===== config.mk =====
export PLATFORM = ihp-sg13g2
export DESIGN_NAME = uart_rx
export DESIGN_NICKNAME = d
export VERILOG_FILES = /design/src/rtl/uart_rx.sv
export SDC_FILE = /design/constraint.sdc
export NUM_CORES = 1
export LEC_CHECK = 0
export ABC_CLOCK_PERIOD_IN_PS = 3260
export BUFFER_PORTS_ARGS = -buffer_cell sg13g2_buf_2
export CORE_UTILIZATION = 50
export DETAILED_ROUTE_END_ITERATION = 6
export PLACE_DENSITY = 0.68
export SLEW_MARGIN = 25
export SYNTH_ARGS = -nofsm -noshare
export SYNTH_HDL_FRONTEND = slang
export SYNTH_SLANG_ARGS = --single-unit

===== constraint.sdc =====
create_clock -name sys_clk_i -period 3.26 [get_ports sys_clk_i]
set_clock_uncertainty 0.1 [all_clocks]
set_input_delay 0.489 -clock sys_clk_i [delete_from_list [all_inputs] [get_ports sys_clk_i]]
set_output_delay 0.489 -clock sys_clk_i [all_outputs]
set_load 0.1 [all_outputs]

===== src/rtl/uart_rx.sv =====
// UART receiver: 2-flop synchronizer, 8N1 framing (optional parity via
// UART_RX_PARITY_EN), one-entry output register with ack/overrun.
// Ports: sys_clk_i/sys_rst_i clock and sync high reset; uart_rx_i line;
// uart_dat_o/uart_valid_o/uart_ack_i byte handoff; uart_busy_o frame in
// progress; uart_frame_err_o error pulse; uart_overrun_o sticky byte loss.
module uart_rx #(
  parameter int BAUD_DIV   = 434,
  parameter int PARITY_ODD = 0
) (
  input  logic       sys_clk_i,
  input  logic       sys_rst_i,
  input  logic       uart_rx_i,
  output logic [7:0] uart_dat_o,
  output logic       uart_valid_o,
  input  logic       uart_ack_i,
  output logic       uart_busy_o,
  output logic       uart_frame_err_o,
  output logic       uart_overrun_o
);

  localparam int CW = $clog2(BAUD_DIV);
  localparam logic [CW-1:0] FULL = CW'(BAUD_DIV - 1);
  localparam logic [CW-1:0] HALF = CW'(BAUD_DIV / 2 - 1);

  if (BAUD_DIV < 4 || PARITY_ODD < 0 || PARITY_ODD > 1)
  begin : g_param_chk
    $error("uart_rx: parameter out of range");
  end

  typedef enum logic [2:0] {
    IDLE,
    START,
    DATA,
`ifdef UART_RX_PARITY_EN
    PARITY,
`endif
    STOP,
    WAIT_HIGH
  } state_t;

  state_t        state;
  logic [1:0]    sync;
  logic          rx_s;
  logic [CW-1:0] cnt;
  logic [2:0]    bitn;
  logic [7:0]    shift;
  logic          full_hit;
  logic          half_hit;
  logic          discard;

  assign rx_s        = sync[1];
  assign full_hit    = (cnt == FULL);
  assign half_hit    = (cnt == HALF);
  assign uart_busy_o = (state != IDLE);

`ifdef UART_RX_PARITY_EN
  logic par_err;
  assign discard = par_err;
`else
  assign discard = 1'b0;
`endif

  always_ff @(posedge sys_clk_i) begin
    if (sys_rst_i) begin
      state            <= IDLE;
      sync             <= 2'b11;
      cnt              <= '0;
      bitn             <= 3'd0;
      shift            <= 8'h00;
      uart_dat_o       <= 8'h00;
      uart_valid_o     <= 1'b0;
      uart_frame_err_o <= 1'b0;
      uart_overrun_o   <= 1'b0;
`ifdef UART_RX_PARITY_EN
      par_err          <= 1'b0;
`endif
    end else begin
      sync             <= {sync[0], uart_rx_i};
      uart_frame_err_o <= 1'b0;

      // Consumer read; a delivery below in the same cycle overrides.
      if (uart_valid_o && uart_ack_i) begin
        uart_valid_o   <= 1'b0;
        uart_overrun_o <= 1'b0;
      end

      unique case (state)
        IDLE: begin
          cnt  <= '0;
          bitn <= 3'd0;
          if (!rx_s) state <= START;
        end
        START: begin
          if (half_hit) begin
            cnt   <= '0;
            // High at mid-start means a glitch, not a frame.
            state <= rx_s ? IDLE : DATA;
`ifdef UART_RX_PARITY_EN
            par_err <= 1'b0;
`endif
          end else begin
            cnt <= cnt + CW'(1);
          end
        end
        DATA: begin
          if (full_hit) begin
            cnt   <= '0;
            shift <= {rx_s, shift[7:1]};
            bitn  <= bitn + 3'd1;
            if (bitn == 3'd7) begin
`ifdef UART_RX_PARITY_EN
              state <= PARITY;
`else
              state <= STOP;
`endif
            end
          end else begin
            cnt <= cnt + CW'(1);
          end
        end
`ifdef UART_RX_PARITY_EN
        PARITY: begin
          if (full_hit) begin
            cnt   <= '0;
            state <= STOP;
            if ((^shift ^ rx_s) != PARITY_ODD[0]) begin
              par_err          <= 1'b1;
              uart_frame_err_o <= 1'b1;
            end
          end else begin
            cnt <= cnt + CW'(1);
          end
        end
`endif
        STOP: begin
          if (full_hit) begin
            cnt <= '0;
            if (rx_s) begin
              state <= IDLE;
              if (!discard) begin
                if (uart_valid_o && !uart_ack_i) begin
                  uart_overrun_o <= 1'b1;
                end else begin
                  uart_dat_o   <= shift;
                  uart_valid_o <= 1'b1;
                end
              end
            end else begin
              // Line held low: wait out a break before rearming.
              state <= WAIT_HIGH;
              if (!discard) uart_frame_err_o <= 1'b1;
            end
          end else begin
            cnt <= cnt + CW'(1);
          end
        end
        WAIT_HIGH: begin
          cnt <= '0;
          if (rx_s) state <= IDLE;
        end
        default: state <= IDLE;
      endcase
    end
  end

endmodule


===== ihp-sg13g2_excerpts/config.mk =====
# Excerpt of ihp-sg13g2/config.mk
# A value set with ?= is a default, which the design's own settings replace.
export DONT_USE_CELLS += \
sg13g2_lgcp_1 \
sg13g2_sighold \
sg13g2_slgcp_1 \
sg13g2_dfrbp_2
export IO_PLACER_V ?= Metal2
export IO_PLACER_H ?= Metal3
export CORE_MARGIN ?= 17.5
export PLACE_DENSITY ?= 0.65
export MIN_ROUTING_LAYER    ?= Metal2
export MAX_ROUTING_LAYER    ?= Metal5

===== ihp-sg13g2_excerpts/tech.lef =====
# Excerpt of ihp-sg13g2/lef/sg13g2_tech.lef
LAYER Metal1
  TYPE ROUTING ;
  DIRECTION HORIZONTAL ;
  PITCH 0.42 ;
  WIDTH 0.16 ;
END Metal1
LAYER Metal2
  TYPE ROUTING ;
  DIRECTION VERTICAL ;
  PITCH 0.48 ;
  WIDTH 0.20 ;
END Metal2
LAYER Metal3
  TYPE ROUTING ;
  DIRECTION HORIZONTAL ;
  PITCH 0.42 ;
  WIDTH 0.20 ;
END Metal3
LAYER Metal4
  TYPE ROUTING ;
  DIRECTION VERTICAL ;
  PITCH 0.48 ;
  WIDTH 0.20 ;
END Metal4
LAYER Metal5
  TYPE ROUTING ;
  DIRECTION HORIZONTAL ;
  PITCH 0.42 ;
  WIDTH 0.20 ;
END Metal5
# Excerpt of ihp-sg13g2/lef/sg13g2_stdcell.lef
SITE CoreSite
  CLASS CORE ;
  SIZE 0.48 BY 3.78 ;
END CoreSite

===== ihp-sg13g2_excerpts/setRC.tcl =====
# Excerpt of ihp-sg13g2/setRC.tcl
# Resistance in kohm and capacitance in pF, per um of wire. Final timing uses extracted values instead.
set_layer_rc -layer Metal2 -resistance 2.53519E-03 -capacitance 1.69121E-04
set_layer_rc -layer Metal3 -resistance 1.54329E-03 -capacitance 1.82832E-04
set_layer_rc -layer Metal4 -resistance 6.31424E-04 -capacitance 1.66454E-04
set_layer_rc -layer Metal5 -resistance 6.84051E-04 -capacitance 8.57431E-05
set_wire_rc -signal -resistance 2.07259E-03 -capacitance 1.73072E-04
set_wire_rc -clock -resistance 2.48603E-03 -capacitance 1.44812E-04

===== ihp-sg13g2_excerpts/cells.lib =====
/* An excerpt, not the whole library; the values are those that the flow read. It holds, for a
   selection of cell families, the type with the most total area after synthesis of the first run.
   Some cells of the worst setup path after synthesis of the first run are included. Some of that
   path's arcs have their delay table, with only the index points near the path's slews and loads.
   Other cells, attributes and tables are omitted. */
/* ihp-sg13g2/lib/sg13g2_stdcell_typ_1p20V_25C.lib */
library (sg13g2_stdcell_typ_1p20V_25C) {
  delay_model : table_lookup;
  capacitive_load_unit (1,pf);
  leakage_power_unit : "1pW";
  time_unit : "1ns";
  voltage_unit : "1V";
  input_threshold_pct_fall : 50;
  input_threshold_pct_rise : 50;
  nom_temperature : 25;
  nom_voltage : 1.2;
  output_threshold_pct_fall : 50;
  output_threshold_pct_rise : 50;
  slew_lower_threshold_pct_fall : 20;
  slew_lower_threshold_pct_rise : 20;
  slew_upper_threshold_pct_fall : 80;
  slew_upper_threshold_pct_rise : 80;
  operating_conditions (sg13g2_stdcell_typ_1p20V_25C) {
    process : 1;
    temperature : 25;
    voltage : 1.2;
  }
  lu_table_template (TIMING_DELAY_7x7ds1) {
    variable_1 : input_net_transition;
    variable_2 : total_output_net_capacitance;
  }
  cell (sg13g2_a21oi_1) {
    area : 9.072;
    cell_leakage_power : 114.477;
    pin (Y) {
      direction : "output";
      function : "!((A1*A2)+B1)";
      max_capacitance : 0.3;
    }
    pin (A1) {
      direction : "input";
      capacitance : 0.00301392;
    }
    pin (A2) {
      direction : "input";
      capacitance : 0.00304949;
    }
    pin (B1) {
      direction : "input";
      capacitance : 0.00287829;
    }
  }
  cell (sg13g2_buf_1) {
    area : 7.2576;
    pin (X) {
      direction : "output";
      function : "A";
      max_capacitance : 0.3;
      timing () {
        related_pin : "A";
        timing_sense : positive_unate;
        timing_type : combinational;
        cell_rise (TIMING_DELAY_7x7ds1) {
          index_1 ("0.0186, 0.0966, 0.174");
          index_2 ("0.0234, 0.039, 0.0648");
          values ( \
            "0.115315, 0.158891, 0.230819", \
            "0.149228, 0.192875, 0.26469", \
            "0.170779, 0.214343, 0.286279" \
          );
        }
      }
    }
    pin (A) {
      direction : "input";
      capacitance : 0.00226339;
    }
  }
  cell (sg13g2_dfrbpq_1) {
    area : 48.9888;
    cell_leakage_power : 510.516;
    pin (Q) {
      direction : "output";
      function : "IQ";
      max_capacitance : 0.3;
      timing () {
        related_pin : "CLK";
        timing_sense : non_unate;
        timing_type : rising_edge;
        cell_rise (TIMING_DELAY_7x7ds1) {
          index_1 ("0.0186, 0.0966, 0.174");
          index_2 ("0.001, 0.0234");
          values ( \
            "0.156312, 0.221556", \
            "0.193883, 0.259702", \
            "0.219552, 0.28525" \
          );
        }
      }
    }
    pin (CLK) {
      direction : "input";
      capacitance : 0.00276968;
    }
    pin (D) {
      direction : "input";
      capacitance : 0.00141962;
    }
    pin (RESET_B) {
      direction : "input";
      capacitance : 0.00508666;
    }
    ff (IQ,IQN) {
      clear : "RESET_B'";
      clocked_on : "CLK";
      next_state : "D";
    }
  }
  cell (sg13g2_nand2_1) {
    area : 7.2576;
    cell_leakage_power : 81.2456;
    pin (Y) {
      direction : "output";
      function : "!(A*B)";
      max_capacitance : 0.3;
    }
    pin (A) {
      direction : "input";
      capacitance : 0.00288593;
    }
    pin (B) {
      direction : "input";
      capacitance : 0.00297812;
    }
  }
  cell (sg13g2_nor2_1) {
    area : 7.2576;
    cell_leakage_power : 82.9235;
    pin (Y) {
      direction : "output";
      function : "!(A+B)";
      max_capacitance : 0.3;
    }
    pin (A) {
      direction : "input";
      capacitance : 0.00304068;
    }
    pin (B) {
      direction : "input";
      capacitance : 0.00291906;
    }
  }
  cell (sg13g2_or2_1) {
    area : 9.072;
    pin (X) {
      direction : "output";
      function : "(A+B)";
      max_capacitance : 0.3;
      timing () {
        related_pin : "B";
        timing_sense : positive_unate;
        timing_type : combinational;
        cell_rise (TIMING_DELAY_7x7ds1) {
          index_1 ("0.0186, 0.0966, 0.174");
          index_2 ("0.001, 0.0234, 0.039, 0.0648, 0.108, 0.18");
          values ( \
            "0.0521907, 0.117816, 0.161141, 0.232647, 0.352077, 0.551049", \
            "0.0863646, 0.152687, 0.196159, 0.267878, 0.387377, 0.586647", \
            "0.107793, 0.174958, 0.218268, 0.289655, 0.40913, 0.608383" \
          );
        }
      }
    }
    pin (A) {
      direction : "input";
      capacitance : 0.00246875;
    }
    pin (B) {
      direction : "input";
      capacitance : 0.00229712;
    }
  }
  cell (sg13g2_xor2_1) {
    area : 14.5152;
    cell_leakage_power : 184.817;
    pin (X) {
      direction : "output";
      function : "(A^B)";
      max_capacitance : 0.3;
    }
    pin (A) {
      direction : "input";
      capacitance : 0.00574527;
    }
    pin (B) {
      direction : "input";
      capacitance : 0.00513561;
    }
  }
}

; After elaboration in Yosys (flattened, before gate mapping)
; Index checks and enable logic that the tools add are counted.
; Widths: inputs -> output; s select.
[totals]
n_memories = 0
latch_bits = 0
romBits = 0
word_cells = 66
mem_bits_rw = 0
register_bits = 36
input_bits = 4
[classes]
bitwise = 3
muxes = 25
n_div = 0
add_sub_neg = 2
shift = 0
n_lt_le_gt_ge = 0
eq_ne = 13
mul = 0
n_reduce_logical = 14
[op_table]
columns = op, count
row1 = $pmux 9 s3, 1
row2 = $mux 3, 8
row3 = $mux 9, 2
row4 = $pmux 3 s5, 1
row5 = $ne 2x2->1 const B, 6
row6 = $mux 1, 11
row7 = $add 9x1->9 const B, 1
row8 = $eq 9x8->1 const B, 1
row9 = $eq 9x9->1 const B, 1
row10 = $eq 3x2->1 const B, 2
row11 = $eq 3x3->1 const B, 2
row12 = $pmux 3 s2, 1
row13 = $reduce_and 6->1, 1
row14 = $reduce_bool 3->1, 2
row15 = $reduce_and 2->1, 2
row16 = $reduce_and 4->1, 1
row17 = $reduce_or 2->1, 2
row18 = $add 3x1->3 const B, 1
row19 = $eq 3x1->1 const B, 1
row20 = $logic_not 3->1, 1
row21 = $not 1->1, 3
row22 = $reduce_or 3->1, 1
row23 = $logic_and 1x1->1, 2
row24 = $mux 2, 1
row25 = 2 further kinds, 2

; Logic depth before layout (Yosys ltp)
; Gate-level depths: netlist of the first run.
[logic_depth]
depth_word = 6
ltp_mapped = 7
ltp_nobuf = 5

; Worst setup path before layout of the first run
; OpenSTA, ideal clock, no wires.
[synth_path]
path_type = register -> output
start = reg state[0]
end = out uart_busy_o
n_path_buf = 1
arrival_time_ns = 0.779
stages_incl_launch_ff = 4
setup_slack_ns = 1.892
cell_sequence = dfrbpq_1 > buf_1 > or2_1 > or2_1
[synth_between]
elab_chain_len = 1
[synth_lines]
columns = element, line
row1 = "start, declared", 41  ; state_t state;
row2 = "start signal, assigned", 97  ; state <= rx_s ? IDLE : DATA;
row3 = $reduce_bool 3->1, 54  ; assign uart_busy_o = (state != IDLE);
row4 = "end, declared", 16  ; output logic uart_busy_o,
; No other way between the ends.

; Worst setup path in the final report of the first run
[layout_path]
start = reg cnt[0]
end = reg uart_dat_o[2]
[layout_between]
elab_chain_len = 2
[layout_lines]
columns = element, line
row1 = "start, declared", 44  ; logic [CW-1:0] cnt;
row2 = "start signal, assigned", 102  ; cnt <= cnt + CW'(1);
row3 = "start signal, assigned", 118  ; cnt <= cnt + CW'(1);
row4 = "start signal, assigned", 154  ; cnt <= cnt + CW'(1);
row5 = $eq 9x9->1, 52  ; assign full_hit = (cnt == FULL);
row6 = $reduce_and 4->1 (no source line), -
row7 = "end signal, assigned", 144  ; uart_dat_o <= shift;
row8 = "end, declared", 13  ; output logic [7:0] uart_dat_o,
; No other way between the ends.
; A chain may end at the register's enable or synchronous reset.

; The excerpt's cells in the synthesized netlist of the first run
[synth_cell_usage]
columns = lib_cell, count, total_area_um2
row1 = dfrbpq_1, 36, 1763.6
row2 = nand2_1, 39, 283.0
row3 = a21oi_1, 25, 226.8
row4 = nor2_1, 17, 123.4
row5 = xor2_1, 6, 87.1
row6 = or2_1, 7, 63.5
row7 = buf_1, 8, 58.1
row8 = types not in the excerpt (24), 68, 727.4
row9 = total, 206, 3332.9

; Worst setup path after synthesis of the first run, arc by arc
; OpenSTA, ideal clock, no wires.
[synth_launch]
path_type = register -> output
launch_clk_at_ns = 0.0000
[synth_path_arcs]
columns = lib_cell, arc, edge_in_out, input_transition_ns, output_load_pF, cell_delay_ns
row1 = dfrbpq_1, CLK to Q, rise to rise, 0.0000, 0.0023, 0.1511
row2 = buf_1, A to X, rise to rise, 0.0221, 0.0300, 0.1352
row3 = or2_1, B to X, rise to rise, 0.1301, 0.0153, 0.1382
row4 = or2_1, B to X, rise to rise, 0.0733, 0.1000, 0.3547
[synth_capture]
arrival_time_ns = 0.7792
t_required_ns = 2.6710
setup_slack_ns = 1.8918

==> results of run 1 <==
-- metal layers --
metal   GRT usage (%)  up-vias  wire (um)
Metal1              -      815          -
Metal2           13.8      632       2560
Metal3           8.55       21       2340
Metal4              0        0        122
Metal5              0        -          0
-- report_power, final --
part	switching, uW	internal [uW]	total [uW]
clock network	101	105	205
registers	1.92	598	600
logic	20.8	9.35	30.1
-- through the flow --
step	hold WS [ns]	cell area [sq um]	std cells	setup slack (ns)	utilization [%]
global placement	0.169	3710	255	1.71	57.6
detailed placement	0.172	3710	255	1.69	57.6
global route	0.200	3860	268	1.51	59.9
finish	0.189	3860	268	1.70	59.9
floorplan	0.166	3590	241	1.89	-
CTS	0.192	3860	268	1.67	59.9
-- critical path, delay by kind of cell (launching register included) --
kind	cells	cell delay, ns
simple gates	4	0.97
flops	1	0.26
compound gates	1	0.10
-- cells in the mapped netlist (all sizes together), types with 4 or more instances --
master	instances
nor2	17
or2	7
nand2	39
dfrbpq	36
buf	10
nor2b	11
nand4	4
nor3	9
inv	4
a22oi	4
xor2	6
nand3	4
a21oi	25
o21ai	9
-- logic make-up (layout without fill, tap and decap cells) --
family                    after synthesis  count (layout)  share of synthesized area (%)
and+or+nand+nor                       105             105                           27.8
AOI/OAI and AO/OA                      40              40                           11.4
xor gates and xnor gates                8               8                           3.48
other                                   1              36                          0.218
muxes                                   2               2                           1.14
DFF                                    36              36                           52.9
buffers and inverters                  14              41                           3.10
-- how the worst min path moves through the flow --
stage	cells after the start	slack, ns	from	endpoint
after floorplan	1	0.17	sync[0]	sync[1]
after global placement	1	0.17	sync[0]	sync[1]
after detailed placement	1	0.17	sync[0]	sync[1]
after CTS	1	0.19	sync[0]	sync[1]
after global routing	1	0.20	sync[0]	sync[1]
final	1	0.19	sync[0]	sync[1]
-- final cells by class --
| cell class | count | area [sq um] | share of cell area (%) |
|---|---|---|---|
| multi-input cells | 155 | 1460 | 37.8 |
| repair buffers | 24 | 201 | 5.22 |
| clock inverters | 4 | 21.8 | 0.564 |
| flip-flops and latches | 36 | 1760 | 45.7 |
| inverters | 4 | 21.8 | 0.564 |
| clock buffers | 9 | 131 | 3.39 |
| tie cells | 36 | 261 | 6.77 |
-- state kept, by name (all words and copies together), names as in the netlist --
| signal | flops |
|---|---|
| uart_dat_o | 8 |
| sync | 2 |
| uart_frame_err_o | 1 |
| uart_overrun_o | 1 |
| bitn | 3 |
| uart_valid_o | 1 |
| shift | 8 |
| cnt | 9 |
| state | 3 |
==> results.yml, run 1 <==
synthesis:
  ys_seq_elements: 36
  yosys-top-cells-area: "dfrbpq_1 53%, nand2_1 8.5%, a21oi_1 6.8%"
  yosysTopAreaCell: "dfrbpq_1"
  seq_area_frac_synth_pct: 52.9
  netlist.area_leader.share_pct: 52.9
  yosysUniqueCellTypes: 31
  synth_area_per_cell_sq_um: 16.2
  yosysWarnings: 1
  syn_inst: 206
  synthFlopType: "dfrbpq_1"
  synth_area_sq_mm: 0.00333
global_route:
  grt_pass1_wl_mm: 8.30
  grt-ovfl-total: 0
  grt_usage_pct: 5.41
  antenna_found_initial: 0
  grt_max_degree: 9
  first_global_vias: 1447
clock_network:
  hold_buffers: 0
  cts_resized: 0
  htree_levels: 3
  postCtsSetupBuffers: 0
  clk_latency_ns: 0.22
  clock_sinks: 36
  cts_buffers: 9
  cts_tree: "built"
  cts_root_buf: "buf_4"
  clk_pin_slew_ns: 0.04
  cts_buffer_depth: 2
setup_path:
  slowest_delay_ns: 0.41
  r2r_start: "cnt[0]"
  slowest_stage: "nor4_2"
  critical_path_required_ns: 3.25
  path_class: "reg2reg"
  cp-startpoint: "cnt[0]"
  endpoint_kind: "flop"
  worstRegToRegCells: 5
  cp.arrival_ns: 1.55
  critPathCapture: "uart_dat_o[2]"
  crit_fanout: 8
  crit_path_start_kind: "flop"
  cp_cell_sequence: "nor2b_2 -> nand4_1 -> nor4_2 -> nand2_1 -> a21oi_1"
  reg2reg_to: "uart_dat_o[2]"
  r2r_slack_ns: 1.70
sta:
  fin_tns_setup_ns: 0
  fmaxAchievable_mhz: 640
  hold_violations: 0
  setup_viol: 0
  fin_crit_ns: 1.56
  relSlewSlack_pct: 84.8
  worst_pin_slew_ns: 0.381
  rsz0062_at_grt: "no"
  report.final.slew_viol_count: 0
  drv_fanout: 0
  timing.final.crit_share_pct: 47.9
floorplanning:
  start_util_pct: 51.8
  io_pins: 16
  die_area_sq_mm: 0.0136
  die_w_um: 117
  core.rowCount: 21
  nWellTaps: 0
  core_sq_mm: 0.00644
  die_h_um: 117
pwr:
  max-vdd-ir-drop_uv: 1730
  powerDensity_mw_per_mm2: 216
  power_uw: 835
  p_leak_uw: 0.168
flow_run:
  max-cap-violations: 0
final_layout:
  drive_above_1_share_pct: 10.8
  final_nets: 270
  syn_to_final_growth_pct: 15.8
  antennaDiodeCount: 0
  most-common-layout-cells: "39 x nand2_1, 36 x dfrbpq_1, 36 x tiehi"
  final_common_cell: "nand2_1"
  fillers: 376
drt:
  drtIter0Drc: 81
  route.detailed.drc: 0
  postRouteAntennaNets: 0
  drt-pass1-iter-count: 4
  wl_per_cell_um: 18.7
  via_per_inst: 5.48
  num_vias: 1468
  wirelength_mm: 5.01
run_status:
  run_status: "finished clean"
place:
  io_buffers: 15
  place.gp.congestion: 0.478
  hpwlAfterDp_mm: 3.77
hold_path:
  hold_class: "reg2reg"
Power figures use the tool's default switching activity.
==> inputs of run 2 (changes only) <==
--- a/config.mk
+++ b/config.mk
@@ -5,11 +5,12 @@
 export SDC_FILE = /design/constraint.sdc
 export NUM_CORES = 1
 export LEC_CHECK = 0
-export ABC_CLOCK_PERIOD_IN_PS = 3260
+export ABC_AREA = 1
+export ABC_CLOCK_PERIOD_IN_PS = 1470
 export BUFFER_PORTS_ARGS = -buffer_cell sg13g2_buf_2
 export CORE_UTILIZATION = 50
 export DETAILED_ROUTE_END_ITERATION = 6
-export PLACE_DENSITY = 0.68
+export PLACE_DENSITY = 0.67
 export SLEW_MARGIN = 25
 export SYNTH_ARGS = -nofsm -noshare
 export SYNTH_HDL_FRONTEND = slang
==> constraint.sdc (replaced) <==
create_clock -name sys_clk_i -period 1.47 [get_ports sys_clk_i]
set_clock_uncertainty 0.1 [all_clocks]
set_input_delay 0.2205 -clock sys_clk_i [delete_from_list [all_inputs] [get_ports sys_clk_i]]
set_output_delay 0.2205 -clock sys_clk_i [all_outputs]
set_load 0.1 [all_outputs]
==> run 2 against run 1 <==
Net effect: sequential power grew 130%; cell count grew 11%; flip-flop and latch count is the same; first-iteration DRC count shrank 2.5%; wire length grew 0.94%; utilization grew 0.94 points; critical path type unchanged; highest routed layer unchanged.
==> results.yml, run 2 <==
global_route:
  grt_max_degree: 9
  grt_pass1_wl_mm: 8.48
  grt_usage_pct: 5.51
  first_global_vias: 1528
  grt-ovfl-total: 0
  antenna_found_initial: 0
final_layout:
  largest_register_ffs: 9
  most-common-layout-cells: "36 x tiehi, 35 x dfrbpq_1, 34 x nand2_1"
  largest_register: "cnt"
  seq_area_sq_mm: 0.00177
  reg_top3: "cnt (9), shift (8), uart_dat_o (8)"
  fillers: 379
  final_nets: 299
  drive_above_1_share_pct: 14.8
  multiInputGateArea_sq_mm: 0.00135
  syn_to_final_growth_pct: 17.5
  antennaDiodeCount: 0
  final_common_cell: "tiehi"
pwr:
  max-vdd-ir-drop_uv: 6300
  powerDensity_mw_per_mm2: 493
  p_leak_uw: 0.167
hold_path:
  hold_class: "in2reg"
clock_network:
  clock_sinks: 36
  htree_levels: 3
  cts_buffer_depth: 2
  cts_buffers: 9
  clk_pin_slew_ns: 0.04
  cts_tree: "built"
  cts_root_buf: "buf_4"
  hold_buffers: 0
  clk_latency_ns: 0.22
drt:
  drt-pass1-iter-count: 4
  drtIter0Drc: 79
  via_per_inst: 5.13
  num_vias: 1523
  route.detailed.drc: 0
  postRouteAntennaNets: 0
  wirelength_mm: 5.06
  wl_per_cell_um: 17.0
place:
  hpwlAfterDp_mm: 3.87
  io_buffers: 15
  dp_slack_ns: 0.0949
  place.gp.congestion: 0.455
sta:
  fin_tns_setup_ns: 0
  fmaxAchievable_mhz: 747
  setup_ws_ns: 0.131
  timing.final.crit_share_pct: 91.1
  drv_fanout: 0
  relSlewSlack_pct: 87.5
  fin_crit_ns: 1.34
  report.final.slew_viol_count: 0
  worst_pin_slew_ns: 0.314
  setup_viol: 0
  rsz0062_at_grt: "no"
  hold_violations: 0
setup_path:
  crit_fanout: 6
  path_class: "reg2reg"
  cp.arrival_ns: 1.34
  critical_path_required_ns: 1.47
  endpoint_kind: "flop"
  crit_path_start_kind: "flop"
floorplanning:
  core.rowCount: 21
  core_sq_mm: 0.00648
  start_util_pct: 51.8
  nWellTaps: 0
  die_h_um: 117
  die_w_um: 117
  io_pins: 16
  die_area_sq_mm: 0.0137
synthesis:
  yosys.cell_count.top_type: "dfrbpq_1"
  seq_area_frac_synth_pct: 52.6
  ys_seq_elements: 36
  yosysWarnings: 1
  synth_area_sq_mm: 0.00335
  yosysTopAreaCell: "dfrbpq_1"
  netlist.area_leader.share_pct: 52.6
  netlist_top_cells_count: "36 x dfrbpq_1, 34 x nand2_1, 33 x nor2_1"
  yosysUniqueCellTypes: 24
  synth_area_per_cell_sq_um: 15.0
  synthFlopType: "dfrbpq_1"
  syn_inst: 224
  yosys-top-cells-area: "dfrbpq_1 53%, nand2_1 7.4%, nor2_1 7.1%"
run_status:
  run_status: "finished clean"
flow_run:
  max-cap-violations: 0
run 2: cell types whose count changed in the layout (fill, tap and decap cells not counted), moves of 6 or more:
cell | previous run | this run
xor2_1 | 6 | 0
nor2b_1 | 9 | 3
inv_1 | 8 | 28
nand2b_1 | 2 | 11
nand3_1 | 4 | 10
or2_1 | 7 | 0
nor2_1 | 17 | 32
nor2_2 | 0 | 7
run 2: layer usage:
| layer | global-route usage, % | wire [um] | up-vias |
|---|---|---|---|
| Metal3 | 8.94 | 2380 | 18 |
| Metal1 | - | - | 854 |
| Metal2 | 13.7 | 2620 | 651 |
| Metal4 | 0 | 62 | 0 |
| Metal5 | 0 | 0 | - |
run 2: logic make-up (layout without fill, tap and decap cells):
logic type	Yosys count	in the layout	synth area share, %
and+or+nand+nor	117	117	29.6
AOI/OAI and AO/OA	36	36	9.73
DFF	36	36	52.6
buffers and inverters	32	70	6.98
xor gates and xnor gates	2	2	0.865
other	1	36	0.216
run 2: layout make-up:
type	instances	share of cell area, %
timing repair buffer	30	6.26
clock inverter	4	0.552
multi-input combinational	155	34.3
sequential	36	44.8
clock buffer	9	3.31
tie	36	6.63
inverter	27	4.14
run 2: worst max-delay path, stage by stage, from the launching register on:
cell,delay (ns)
dfrbpq_1,0.23
nand2_1,0.07
nor2_1,0.10
nand4_1,0.19
nor2_2,0.13
nand2_2,0.10
buf_1,0.16
nand2b_2,0.05
nand2_2,0.05
nor2_2,0.04
run 2: metrics by stage:
stage | instance area (sq um) | hold slack, ns | utilization [%] | instances | power [uW]
global route | 3940 | 0.0417 | 60.9 | 297 | 2020
global placement | 3750 | 0.155 | 58.0 | 280 | 1500
finish | 3940 | 0.0645 | 60.9 | 297 | 1950
detailed placement | 3750 | 0.159 | 58.0 | 280 | 1500
CTS | 3910 | 0.0588 | 60.3 | 293 | 1960
floorplan | 3610 | 0.153 | - | 259 | 1470
run 2: power breakdown:
part | total [uW] | switching, uW | internal, uW
sequential | 1350 | 11.0 | 1340
clock | 455 | 223 | 232
combinational | 141 | 102 | 38.7
total | 1950 | 336 | 1610
run 2: worst paths after layout:
check	cells past startpoint	slack [ns]	to	startpoint
setup / recovery	9	0.13	uart_dat_o[2]	cnt[5]
hold / removal	2	0.06	sync[0]	uart_rx_i
setup reg to reg	9	0.13	uart_dat_o[2]	cnt[5]
hold reg to reg	1	0.17	sync[1]	sync[0]
run 2: timing repair:
action	in CTS	in global routing
setup buffers	0	4
resized for setup	0	3
setup endpoints to repair	0	7
==> inputs of run 3 (changes only) <==
--- a/config.mk
+++ b/config.mk
@@ -10,7 +10,7 @@
 export BUFFER_PORTS_ARGS = -buffer_cell sg13g2_buf_2
 export CORE_UTILIZATION = 50
 export DETAILED_ROUTE_END_ITERATION = 6
-export PLACE_DENSITY = 0.67
+export PLACE_DENSITY = 0.73
 export SLEW_MARGIN = 25
 export SYNTH_ARGS = -nofsm -noshare
 export SYNTH_HDL_FRONTEND = slang
==> run 3 against run 2 <==
Net effect: worst setup slack improved by 0.017 ns; largest power group unchanged; clock power barely moved; highest routed layer unchanged; worst hold slack got worse by 0.0029 ns; power barely moved; sequential share of layout area rose by 0.20 points; utilization fell by 0.34 points; register-to-register slack improved by 0.02 ns; wire length fell by 2.4%; non-clock buffer count fell by 3; final area fell by 0.55%.
==> results.yml, run 3 (synthesized netlist as in run 2, its figures left out) <==
sta:
  fin_crit_ns: 1.32
  hold_violations: 0
  worst_pin_slew_ns: 0.303
  setup_viol: 0
  relSlewSlack_pct: 87.9
  hold_ws_ns: 0.0616
  report.final.slew_viol_count: 0
  setup_ws_ns: 0.148
  fmaxAchievable_mhz: 757
  fin_tns_setup_ns: 0
  rsz0062_at_grt: "no"
  drv_fanout: 0
  timing.final.crit_share_pct: 89.9
clock_network:
  cts_root_buf: "buf_4"
  cts_tree: "built"
  cts_buffer_depth: 2
  clk_pin_slew_ns: 0.04
  clk_latency_ns: 0.22
  cts_buffers: 9
  clock_sinks: 36
  htree_levels: 3
place:
  place.gp.congestion: 0.468
  io_buffers: 15
  hpwlAfterDp_mm: 3.87
  dp_slack_ns: 0.139
floorplanning:
  die_h_um: 117
  die_area_sq_mm: 0.0137
  start_util_pct: 51.8
  die_w_um: 117
  core.rowCount: 21
  io_pins: 16
  core_sq_mm: 0.00648
  nWellTaps: 0
global_route:
  antenna_found_initial: 0
  grt_usage_pct: 5.63
  grt_max_degree: 9
  first_global_vias: 1556
  grt-ovfl-total: 0
  grt_pass1_wl_mm: 8.42
drt:
  num_vias: 1503
  postRouteAntennaNets: 0
  wl_metal4_um: 47
  drtIter0Drc: 75
  wl_per_cell_um: 16.8
  route.detailed.drc: 0
  top_layer: "Metal4"
  via_per_inst: 5.11
  dr_wl_metal3_mm: 2.34
  drt-pass1-iter-count: 4
  wirelength_mm: 4.94
  metal2Wirelength_mm: 2.56
final_layout:
  multiInputGateArea_sq_mm: 0.00135
  largest_register_ffs: 9
  largest_register: "cnt"
  fillers: 385
  reg_top3: "cnt (9), shift (8), uart_dat_o (8)"
  drive_above_1_share_pct: 15.3
  syn_to_final_growth_pct: 16.9
  final_nets: 296
  most-common-layout-cells: "36 x dfrbpq_1, 36 x tiehi, 34 x nand2_1"
  seq_area_sq_mm: 0.00176
  final_util_pct: 60.5
  antennaDiodeCount: 0
setup_path:
  crit_fanout: 8
  endpoint_kind: "flop"
  critical_path_required_ns: 1.47
  path_class: "reg2reg"
  cp.arrival_ns: 1.32
  crit_path_start_kind: "flop"
hold_path:
  hold_class: "in2reg"
pwr:
  p_leak_uw: 0.167
  powerDensity_mw_per_mm2: 496
  power_uw: 1940
  max-vdd-ir-drop_uv: 5130
flow_run:
  max-cap-violations: 0
run_status:
  run_status: "finished clean"
[run 3: critical path, stage by stage, from the launching register on]
cell	delay, ns
dfrbpq_1	0.23
nand2_1	0.07
nor2_1	0.11
nand4_1	0.20
nor2_2	0.12
nand2_2	0.08
buf_2	0.12
nand2b_1	0.05
nand2_1	0.04
nor2_1	0.06
[run 3: final timing paths]
path,to,start,depth (start not counted),slack [ns]
worst max-delay path,uart_dat_o[7],cnt[4],9,0.15
worst max register to register,uart_dat_o[7],cnt[4],9,0.15
worst min register to register,sync[1],sync[0],1,0.18
worst min-delay path,state[2],sys_rst_i,2,0.06
[run 3: cell type report]
type	count	share of cell area (%)
repair buffers	27	5.88
inverters	27	4.16
tie cells	36	6.66
multi-input cells	155	34.4
clock buffers	9	3.33
flip-flops and latches	36	45.0
clock inverters	4	0.555
[run 3: power breakdown]
part / internal (uW) / total, uW / switching, uW
logic: 38.3 / 139 / 100
registers: 1340 / 1350 / 11.5
clock network: 232 / 457 / 225
[run 3: through the flow]
step / instances / instance area, sq um
after floorplan: 259 / 3610
after global placement: 280 / 3760
after detailed placement: 280 / 3760
after CTS: 293 / 3910
after global routing: 294 / 3920
final: 294 / 3920
[run 3: repair_timing]
action / in CTS / in global routing
setup buffers: 0 / 1
endpoints found under the setup margin: 0 / 7
gates resized for setup: 0 / 2
hold buffers: 0 / 0
[run 3: layer usage]
layer	global-route usage (%)	up-vias
Metal3	8.99	14
Metal2	14.2	647
Metal1	-	842
Metal4	0	0
Metal5	0	-
